$ cat src/rtl/otter_pkg.sv
// rtl/otter_pkg.sv - shared OTTER opcode, func3, pc_sel and branch-resolve state definitions
package otter_pkg;

    localparam logic [6:0] OPC_BRANCH = 7'b1100011;
    localparam logic [6:0] OPC_JAL    = 7'b1101111;
    localparam logic [6:0] OPC_JALR   = 7'b1100111;

    localparam logic [2:0] F3_BEQ  = 3'b000;
    localparam logic [2:0] F3_BNE  = 3'b001;
    localparam logic [2:0] F3_BLT  = 3'b100;
    localparam logic [2:0] F3_BGE  = 3'b101;
    localparam logic [2:0] F3_BLTU = 3'b110;
    localparam logic [2:0] F3_BGEU = 3'b111;

    typedef enum logic [1:0] {
        PC_SEL_PC4    = 2'd0,
        PC_SEL_JALR   = 2'd1,
        PC_SEL_BRANCH = 2'd2,
        PC_SEL_JAL    = 2'd3
    } pc_sel_e;

    typedef enum logic [1:0] {
        ST_IDLE     = 2'd0,
        ST_REDIRECT = 2'd1,
        ST_FLUSH    = 2'd2
    } br_state_e;

endpackage

$ cat src/rtl/br_taken_decode.sv
// rtl/br_taken_decode.sv - combinational opcode/func3/flag decode into taken, pc_sel and illegal
module br_taken_decode
    import otter_pkg::*;
(
    input  logic [6:0] opcode_i,
    input  logic [2:0] func3_i,
    input  logic       br_eq_i,
    input  logic       br_lt_i,
    input  logic       br_ltu_i,
    output logic       taken_o,
    output pc_sel_e    sel_o,
    output logic       illegal_o,
    output logic       is_branch_o
);

    always_comb begin
        taken_o     = 1'b0;
        sel_o       = PC_SEL_PC4;
        illegal_o   = 1'b0;
        is_branch_o = 1'b0;
        case (opcode_i)
            OPC_BRANCH: begin
                is_branch_o = 1'b1;
                sel_o       = PC_SEL_BRANCH;
                case (func3_i)
                    F3_BEQ:  taken_o = br_eq_i;
                    F3_BNE:  taken_o = !br_eq_i;
                    F3_BLT:  taken_o = br_lt_i;
                    F3_BGE:  taken_o = !br_lt_i;
                    F3_BLTU: taken_o = br_ltu_i;
                    F3_BGEU: taken_o = !br_ltu_i;
                    default: illegal_o = 1'b1;
                endcase
            end
            OPC_JAL: begin
                taken_o = 1'b1;
                sel_o   = PC_SEL_JAL;
            end
            OPC_JALR: begin
                taken_o = 1'b1;
                sel_o   = PC_SEL_JALR;
            end
            default: ;
        endcase
    end

endmodule

$ cat src/rtl/branch_resolve_unit.sv
// rtl/branch_resolve_unit.sv - EX-stage branch/jump resolution: registered redirect then fixed flush
// Optional performance counters are built when BR_PERF_CNT_EN is defined.
module branch_resolve_unit
    import otter_pkg::*;
#(
    parameter int unsigned FLUSH_CYCLES = 2
) (
    input  logic        clk,
    input  logic        rst_n,
    input  logic        ex_valid,
    input  logic        stall,
    input  logic [6:0]  opcode,
    input  logic [2:0]  func3,
    input  logic        br_eq,
    input  logic        br_lt,
    input  logic        br_ltu,
    input  logic [31:0] branch_tgt,
    input  logic [31:0] jal_tgt,
    input  logic [31:0] jalr_tgt,
    output logic        redirect,
    output logic [1:0]  pc_sel,
    output logic [31:0] target_out,
    output logic        flush,
    output logic        illegal_br
`ifdef BR_PERF_CNT_EN
    ,
    output logic [31:0] taken_cnt,
    output logic [31:0] branch_cnt
`endif
);

    // Number of FLUSH-state cycles that follow the REDIRECT cycle.
    localparam logic [2:0] FLUSH_LOAD = 3'(FLUSH_CYCLES - 1);

    br_state_e   state_q, state_d;
    pc_sel_e     sel_q, sel_d;
    logic [31:0] target_q, target_d;
    logic [2:0]  cnt_q, cnt_d;
    logic        illegal_q, illegal_d;

    logic        dec_taken, dec_illegal, dec_is_branch;
    pc_sel_e     dec_sel;
    logic        sample;

    br_taken_decode u_decode (
        .opcode_i    (opcode),
        .func3_i     (func3),
        .br_eq_i     (br_eq),
        .br_lt_i     (br_lt),
        .br_ltu_i    (br_ltu),
        .taken_o     (dec_taken),
        .sel_o       (dec_sel),
        .illegal_o   (dec_illegal),
        .is_branch_o (dec_is_branch)
    );

    // Only IDLE evaluates EX; anything seen during REDIRECT/FLUSH is a shadow instruction.
    assign sample = (state_q == ST_IDLE) && ex_valid && !stall;

    always_comb begin
        state_d   = state_q;
        sel_d     = sel_q;
        target_d  = target_q;
        cnt_d     = cnt_q;
        illegal_d = sample && dec_illegal;
        case (state_q)
            ST_IDLE: begin
                if (sample && dec_taken) begin
                    state_d = ST_REDIRECT;
                    sel_d   = dec_sel;
                    case (dec_sel)
                        PC_SEL_JALR: target_d = jalr_tgt & 32'hFFFF_FFFE;
                        PC_SEL_JAL:  target_d = jal_tgt;
                        default:     target_d = branch_tgt;
                    endcase
                end
            end
            ST_REDIRECT: begin
                if (!stall) begin
                    cnt_d   = FLUSH_LOAD;
                    state_d = (FLUSH_LOAD == 3'd0) ? ST_IDLE : ST_FLUSH;
                end
            end
            ST_FLUSH: begin
                if (!stall) begin
                    cnt_d = cnt_q - 3'd1;
                    if (cnt_q <= 3'd1) state_d = ST_IDLE;
                end
            end
            default: state_d = ST_IDLE;
        endcase
    end

    always_ff @(posedge clk or negedge rst_n) begin
        if (!rst_n) begin
            state_q   <= ST_IDLE;
            sel_q     <= PC_SEL_PC4;
            target_q  <= 32'd0;
            cnt_q     <= 3'd0;
            illegal_q <= 1'b0;
        end else begin
            state_q   <= state_d;
            sel_q     <= sel_d;
            target_q  <= target_d;
            cnt_q     <= cnt_d;
            illegal_q <= illegal_d;
        end
    end

    assign redirect   = (state_q == ST_REDIRECT);
    assign flush      = (state_q != ST_IDLE);
    assign pc_sel     = (state_q == ST_REDIRECT) ? sel_q : PC_SEL_PC4;
    assign target_out = target_q;
    assign illegal_br = illegal_q;

`ifdef BR_PERF_CNT_EN
    logic [31:0] taken_cnt_q, branch_cnt_q;

    always_ff @(posedge clk or negedge rst_n) begin
        if (!rst_n) begin
            taken_cnt_q  <= 32'd0;
            branch_cnt_q <= 32'd0;
        end else begin
            if (sample && dec_is_branch) branch_cnt_q <= branch_cnt_q + 32'd1;
            if (sample && dec_taken)     taken_cnt_q  <= taken_cnt_q + 32'd1;
        end
    end

    assign taken_cnt  = taken_cnt_q;
    assign branch_cnt = branch_cnt_q;
`else
    logic unused_is_branch;
    assign unused_is_branch = dec_is_branch;
`endif

endmodule

$ cat config.mk
export PLATFORM = ihp-sg13g2
export DESIGN_NAME = branch_resolve_unit
export DESIGN_NICKNAME = d
export VERILOG_FILES = /design/src/rtl/otter_pkg.sv /design/src/rtl/br_taken_decode.sv /design/src/rtl/branch_resolve_unit.sv
export SDC_FILE = /design/constraint.sdc
export NUM_CORES = 1
export LEC_CHECK = 0
export BUFFER_PORTS_ARGS = -buffer_cell sg13g2_buf_2
export CORE_UTILIZATION = 50
export DETAILED_ROUTE_END_ITERATION = 12
export PLACE_DENSITY = 0.85
export SETUP_SLACK_MARGIN = 0.3
export SYNTH_ARGS = -nofsm -noshare
export SYNTH_HDL_FRONTEND = slang
export SYNTH_SLANG_ARGS = --single-unit
$ cat constraint.sdc
create_clock -name clk -period 1.85 [get_ports clk]
set_clock_uncertainty 0.1 [all_clocks]
set_input_delay 0.185 -clock clk [delete_from_list [all_inputs] [get_ports clk]]
set_output_delay 0.185 -clock clk [all_outputs]
set_load 0.01 [all_outputs]
# Word level (Yosys, flattened, before mapping)

Cells that the tools add are included.

Register bits after elaboration: 40
Output and inout bits: 37
Logic and storage cells: 55

Add/subtract/negate cells: 1
$lt $le $gt $ge: 1
Equal/unequal tests: 16
Muxes and demuxes: 15
Reduce and logical (&&, ||, !) cells: 17

Operators by type and width:

| kind                | count |
|---|---|
| $pmux 32 s2         | 1 |
| $eq 7x7->1 const B  | 3 |
| $eq 3x3->1 const B  | 4 |
| $pmux 2 s3          | 2 |
| $mux 2              | 5 |
| $mux 3              | 2 |
| $ne 2x2->1 const B  | 3 |
| $pmux 1 s6          | 1 |
| $pmux 3 s2          | 1 |
| $reduce_or 6->1     | 1 |
| $eq 2x1->1 const B  | 2 |
| $eq 2x2->1 const B  | 2 |
| $logic_and 1x1->1   | 4 |
| $logic_not 1->1     | 4 |
| $reduce_and 4->1    | 1 |
| $reduce_bool 2->1   | 2 |
| $eq 3x1->1 const B  | 1 |
| $le 3x1->1 const B  | 1 |
| $logic_not 3->1     | 1 |
| $reduce_and 3->1    | 1 |
| $sub 3x1->3 const B | 1 |
| $logic_not 2->1     | 1 |
| $mux 1              | 2 |
| $ne 2x1->1 const B  | 1 |
| other kinds (3)     | 3 |

# Depth between registers and ports, before layout

Gate-level depths: netlist (run 1).

Depth in word-level cells: 6
Depth in mapped cells: 6

# Hierarchy

From an unflattened synthesis (run 1), not the netlist that was laid out.

Cells, all modules: 202
Area total of the unflattened synthesis: 4494.2 sq um

Modules (own cells, without submodules):

| module              | times used | cells each | area an instance (sq um) | sequential area each (sq um) |
|---|---|---|---|---|
| branch_resolve_unit | 1          | 184        | 4294.6                   | 1959.6 |
| br_taken_decode     | 1          | 18         | 199.5                    | 0.0 |

# Worst setup path before layout (run 1)

OpenSTA, ideal clock, no wires.

Path type: input-to-reg
Start: input opcode[5]
End: register target_q[0], in the netlist target_out[0]
Setup time: 0.122 ns
Arrival: 1.010 ns
Setup slack: 0.618 ns
Cell stages on the path: 6
Path buffers: 2
Cells stage by stage: and3_1 -> nand4_1 -> a221oi_1 -> buf_8 -> buf_16 -> mux2_1

Longest elaborated chain between the ends: 5
Elaborated cells on any way between the ends: 11
Those cells by class: 5 x eq/ne; 3 x mux; 3 x reduce/logical

Ends and longest elaborated chain:

| element                                                             | RTL line                   | RTL |
|---|---|---|
| from (decl)                                                         | branch_resolve_unit.sv:12  | `input logic [6:0] opcode,` |
| parallel branches: the longest is 5 deep, another holds $pmux 32 s2 | n/a                        |  |
| to (signal assigned)                                                | branch_resolve_unit.sv:104 | `target_q <= target_d;` |
| to (decl)                                                           | branch_resolve_unit.sv:37  | `logic [31:0] target_q, target_d;` |

Several ways; the timed one is not identified.
A chain may end at the register's enable or synchronous reset.

# Worst setup path in the final report (run 1)

Start: register state_q[0]
End: register target_q[19], in the netlist target_out[19]

Longest elaborated chain between the ends: 5

Ends and longest elaborated chain:

| element                             | RTL line                                             | RTL |
|---|---|---|
| from (decl)                         | branch_resolve_unit.sv:35                            | `br_state_e state_q, state_d;` |
| from (signal assigned)              | branch_resolve_unit.sv:102                           | `state_q <= state_d;` |
| $logic_not 2->1 *                   | branch_resolve_unit.sv:58, branch_resolve_unit.sv:66 |  |
| $logic_and 1x1->1 (2 in series)     | branch_resolve_unit.sv:58                            | `assign sample = (state_q == ST_IDLE) && ex_valid && !stall;` |
| $logic_and 1x1->1                   | branch_resolve_unit.sv:68                            | `if (sample && dec_taken) begin` |
| $reduce_and 2->1 (no source line) * | n/a                                                  |  |

Every way passes the cells marked *; elsewhere a longest branch is shown, timed or not.

==> metrics.txt, run 1 <==
register-to-register setup slack around 0.43 ns; Inserted Clock Buffers 9; required time of the critical path ~1.9 ns; number of antenna violations at the first check in global routing 0; fraction of final layout cells sized beyond drive strength 1 0.469; startpoint type of the worst setup path flip-flop; largest net degree at the start of global routing 9; count leader, synth sg13g2_mux2_1; pins over their fanout limit 0; startpoint of the most critical setup path state_q[0]; ranking of synthesized cells by instance count sg13g2_mux2_1 (92), sg13g2_dfrbpq_1 (40), sg13g2_o21ai_1 (7), sg13g2_a21oi_1 (6), sg13g2_inv_1 (6); count of nets left with antenna violations after detail routing 0; first drt pass iteration count 4; # hold bufs at CTS 0; count of different cell masters after synthesis 26; start of the worst register-to-register path state_q[0]; terminus of the critical flop-to-flop path target_out[19]; Util after Layout 0.693; shortest period the worst path allows about 1.4 ns; number of standard-cell rows in the floorplan 24; mean instance size in the synthesized netlist around 22 µm²; wire length of the first global-routing pass ~15000 µm; top cells by area, synth sg13g2_dfrbpq_1 (44%), sg13g2_mux2_1 (37%), sg13g2_buf_16 (3.1%); fraction of post-synthesis cell area in the top cell type by area 0.439; Worst VDD drop approximately 0.0054 V; total number of yosys warnings 1; leakage dissipation around 210 nW; predominant post-synthesis flop cell sg13g2_dfrbpq_1; number of global-route vias before repair around 2300; arrival time reported for the critical path endpoint around 1.4 ns; Detailed Route WL between 10000 and 15000 µm; RSZ-0062 raised after global routing no; worst skew pair latency about 0.22 ns; status completed; Total Nets Final 486; Slew headroom 0.849; remaining global-route overflow 0; average via count per standard cell about 5.5; fmax between 700 and 800 MHz; area of the core region roughly 8500 µm²; # Max-Cap Violations 0; Post-route DRC 0; post-DR wirelength/cell 28.6 µm; Routed Metal4 length between 100 and 150 µm; I/O pin count 150; Crit. End Element flip-flop; chip height around 130 µm; setup-violating endpoint count in the final report 0; setup_tns 0 ns; H-tree depth reported by CTS 3; gp weighted congestion roughly 0.59; initial core utilization 0.523; clock-pin slew of the registers on the worst-case setup and hold paths 0.04 ns; type of the most critical hold path input pin to flip-flop; Register-to-Register Path Depth 6; worst-margin pin slew 0.379 ns; Hold Fails Final Rpt 0; share of synthesized area occupied by flip-flops and latches 0.439; total Metal3 wirelength after detailed routing just under 5000 µm; critical path start-end classification flip-flop to flip-flop; Metal2 WL 5600 µm; cell accounting for the most synthesized area sg13g2_dfrbpq_1; maximum buffer depth of the clock tree 2; final max-slew violation count 0; via total after detailed routing just over 2000; number of sinks on the clock net 40; post-synthesis sequential element count 40; maximum fanout along the worst path 8; Post-Syn Nets 314; root cell of the clock tree sg13g2_buf_4; power density over cell area approximately 340 nW/µm²; CTS tree done; cells after synthesis approximately 200; die extent in x 129 µm; detailed router's first-iteration violation count 117; half-perimeter wire length of the detailed placement result just over 9000 µm; number of tapcells 0; fraction of the cycle the final worst path needs 0.766; crit path capture target_out[19]; antenna diode count 0; Port Buf Inserts roughly 150; synthesis-to-layout area growth 32.7%; synthesized cell area 4460 µm²; die outline area roughly 17000 µm²; GR Util All Layers 0.0848
[registers in the layout (all words and copies together) (netlist names)]
| register | cells |
|---|---|
| target_out | 32 |
| cnt_q | 3 |
| sel_q | 2 |
| state_q | 2 |
| illegal_br | 1 |
[layout by cell type, fill, tap and decap left out, types with 3 or more instances in the layout]
| master | count |
|---|---|
| sg13g2_dfrbpq_1 | 40 |
| sg13g2_nor2b_1 | 3 |
| sg13g2_buf_4 | 13 |
| sg13g2_mux2_2 | 5 |
| sg13g2_a21oi_1 | 6 |
| sg13g2_nor2_1 | 4 |
| sg13g2_buf_2 | 155 |
| sg13g2_nor3_1 | 3 |
| sg13g2_inv_1 | 6 |
| sg13g2_o21ai_1 | 7 |
| sg13g2_mux2_1 | 92 |
| sg13g2_and2_1 | 3 |
| sg13g2_xor2_1 | 3 |
| sg13g2_buf_1 | 14 |
[metrics by stage]
| stage | worst slack, ns | total power [mW] | std cells | hold WS (ns) | instance area, µm² |
|---|---|---|---|---|---|
| finish | 0.433 | 2.01 | 371 | 0.0171 | 5920 |
| global route | 0.304 | 2.08 | 371 | 0.000539 | 5920 |
| CTS | 0.311 | 2.02 | 369 | 0.00908 | 5900 |
| detailed placement | 0.277 | 1.67 | 360 | 0.210 | 5770 |
| global placement | 0.310 | 1.65 | 360 | 0.208 | 5770 |
| floorplan | 0.618 | 1.49 | 201 | 0.145 | 4460 |
[routing by layer]
layer   up-vias  part of all wire  global-route usage
Metal2      909              0.53               0.210
Metal4        0             0.014                   0
Metal5        -                 0                   0
Metal3       23              0.46               0.137
Metal1     1101                 -                   -
[layout make-up]
| class | count | area, µm² |
|---|---|---|
| Clock buffer | 9 | 131 |
| Fill cell | 400 | 2620 |
| Inverter | 6 | 32.7 |
| Multi-Input combinational cell | 143 | 2230 |
| Sequential cell | 40 | 1960 |
| Timing Repair Buffer | 173 | 1570 |
[what timing repair did]
| item | 4_1_cts | 5_1_grt |
|---|---|---|
| endpoints found under the setup margin | 0 | 22 |
| setup buffers | 0 | 2 |
| gates resized for setup | 0 | 2 |
[cells by family (layout without fill, tap and decap cells)]
logic type	count (synthesis)	after routing	share of synthesized area
AOI/OAI and AO/OA	18	18	0.0402
and+or+nand+nor	24	24	0.0500
muxes	97	97	0.397
buffers and inverters	18	188	0.0610
DFF	40	40	0.439
xor gates and xnor gates	4	4	0.0130
[worst min-delay path by stage]
stage | start | endpoint | slack (ns) | cells after the start
floorplan | opcode[2] | illegal_br | 0.14 | 1
global placement | target_out[4] | target_out[4] | 0.21 | 1
detailed placement | target_out[1] | target_out[1] | 0.21 | 1
CTS | func3[2] | illegal_br | 0.009 | 2
global route | func3[2] | illegal_br | 0.0005 | 2
finish | func3[2] | illegal_br | 0.02 | 2
[power by group]
part / switching, mW / internal [mW]
clock network: 0.183 / 0.178
logic: 0.128 / 0.200
registers: 0.0380 / 1.29
total: 0.349 / 1.66
[critical path, cell delays in order, from the launching register on]
cell	delay, ns
sg13g2_dfrbpq_1	0.24
sg13g2_nor2_1	0.09
sg13g2_nand4_1	0.17
sg13g2_a221oi_1	0.17
sg13g2_buf_4	0.18
sg13g2_buf_2	0.15
sg13g2_mux2_2	0.20
(Power assumes the default switching activity.)
==> inputs of run 2 (changes only) <==
--- a/config.mk
+++ b/config.mk
@@ -6,9 +6,9 @@
 export NUM_CORES = 1
 export LEC_CHECK = 0
 export BUFFER_PORTS_ARGS = -buffer_cell sg13g2_buf_2
-export CORE_UTILIZATION = 50
+export CORE_UTILIZATION = 47
 export DETAILED_ROUTE_END_ITERATION = 12
-export PLACE_DENSITY = 0.85
+export PLACE_DENSITY = 0.8
 export SETUP_SLACK_MARGIN = 0.3
 export SYNTH_ARGS = -nofsm -noshare
 export SYNTH_HDL_FRONTEND = slang
==> constraint.sdc (replaced) <==
create_clock -name clk -period 1.4 [get_ports clk]
set_clock_uncertainty 0.1 [all_clocks]
set_input_delay 0.14 -clock clk [delete_from_list [all_inputs] [get_ports clk]]
set_output_delay 0.14 -clock clk [all_outputs]
set_load 0.01 [all_outputs]
==> metrics.txt, run 2 (synthesis gave the netlist of run 1 again) <==
die extent in x 132 µm; synthesis-to-layout area growth 40.6%; fraction of final layout cells sized beyond drive strength 1 0.482; type of the most critical hold path input pin to asynchronous set/reset pin; clock-pin slew of the registers on the worst-case setup and hold paths about 0.04 ns; fraction of the cycle the final worst path needs 0.883; RSZ-0062 raised after global routing yes; CTS tree done; half-perimeter wire length of the detailed placement result approximately 8800 µm; commonest non-fill, non-tap cells in the layout sg13g2_buf_2 (156), sg13g2_mux2_1 (92), sg13g2_dfrbpq_1 (38); wire length of the first global-routing pass around 16000 µm; Total Nets Final 500; start of the worst register-to-register path state_q[1]; detailed router's first-iteration violation count 98; status completed; number of sinks on the clock net 40; remaining global-route overflow 0; area of the core region 9160 µm²; chip height approximately 130 µm; worst-margin pin slew roughly 0.23 ns; Slew headroom 0.910; crit path capture target_out[19]; number of tapcells 0; Layout Cells excl Fill roughly 400; number of antenna violations at the first check in global routing 0; Register-to-Register Path Depth 6; maximum buffer depth of the clock tree 2; setup_tns 0 ns; shortest period the worst path allows between 1 and 1.5 ns; terminus of the critical flop-to-flop path target_out[19]; first drt pass iteration count 4; number of instances in the placed design ~370; GR Util All Layers 0.0820; H-tree depth reported by CTS 3; setup-violating endpoint count in the final report 0; power density over cell area ~440 nW/µm²; startpoint type of the worst setup path flip-flop; via total after detailed routing around 2100; I/O pin count 150; largest net degree at the start of global routing 9; initial core utilization 0.487; die outline area 17500 µm²; average via count per standard cell 5.31; maximum fanout along the worst path 7; arrival time reported for the critical path endpoint 1.24 ns; sequential power share 0.636; leakage dissipation roughly 230 nW; Crit. End Element flip-flop; Inserted Clock Buffers 9; startpoint of the most critical setup path state_q[1]; count of nets left with antenna violations after detail routing 0; Hold Fails Final Rpt 0; final max-slew violation count 0; gp weighted congestion 0.575; power spent charging and discharging nets about 480 µW; Port Buf Inserts around 150; DP Area slightly below 6000 µm²; leading cell type in the layout, fill and taps excluded sg13g2_buf_2; fmax 809 MHz; Detailed Route WL between 10000 and 15000 µm; post-route total power around 2.7 mW; Worst VDD drop around 0.0049 V; worst skew pair latency 0.22 ns; register-to-register setup slack roughly 0.16 ns; pins over their fanout limit 0; final worst slack 0.164 ns; Hold WS roughly 0.05 ns; root cell of the clock tree sg13g2_buf_4; post-placement setup slack 0.00858 ns; clock share of power 0.200; number of standard-cell rows in the floorplan 25; Util after Layout 0.685; Power Internal ~2.3 mW; required time of the critical path roughly 1.4 ns; post-DR wirelength/cell between 20 and 30 µm; Post-route DRC 0; max reg flops 32; Switching Share 0.175; total non-filler cell area in the finished layout 6270 µm²; # Max-Cap Violations 0; share of power burned in combinational logic 0.164; number of global-route vias before repair about 2300; critical path start-end classification flip-flop to flip-flop; antenna diode count 0
-- run 2: cell count changes in the layout (fill, tap and decap cells not counted), sizes merged --
cell | previous run | this run
buf | 182 | 200
dlygate4sd3 | 0 | 3
-- run 2: worst min path at each step --
stage,startpoint,to,slack [ns],depth (start not counted)
2_1_floorplan,opcode[2],illegal_br,0.1,1
3_3_place_gp,func3[2],illegal_br,0.19,2
3_5_place_dp,func3[2],illegal_br,0.19,2
4_1_cts,rst_n,cnt_q[0],0.04,1
5_1_grt,rst_n,cnt_q[0],0.03,1
6_report,rst_n,cnt_q[0],0.05,1
-- run 2: power groups by stage --
stage                     Clock (mW)  Combinational, mW  Sequential [mW]
after floorplan                    0              0.195             1.77
after global placement             0              0.420             1.76
after detailed placement           0              0.436             1.77
after CTS                      0.563              0.447             1.75
after global routing           0.617              0.489             1.76
final                          0.550              0.450             1.75
-- run 2: repair_timing --
action                                  4_1_cts  5_1_grt
pin swaps                                     2        1
setup buffers                                 4        4
hold buffers                                  3        0
hold endpoints to repair                      1        0
resized for setup                            12        5
endpoints found under the setup margin       37       39
-- run 2: area by class of cell --
| class | count | area [µm²] |
|---|---|---|
| clock buffer | 16 | 181 |
| inverter | 6 | 39.9 |
| fill | 437 | 2890 |
| sequential | 40 | 1960 |
| timing repair buffer | 187 | 1840 |
| multi-input combinational | 143 | 2250 |
-- run 2: critical path: stages, from the launching register on --
cell and delay (ns):
sg13g2_dfrbpq_2 0.19, sg13g2_nor2b_2 0.05, sg13g2_nand4_1 0.15, sg13g2_a221oi_1 0.18, sg13g2_buf_4 0.20, sg13g2_buf_8 0.09
sg13g2_mux2_2 0.17
-- run 2: routing by layer --
metal   track usage  wire length [µm]
Metal5            0                 0
Metal4            0               128
Metal3        0.125              4610
Metal2        0.214              5870
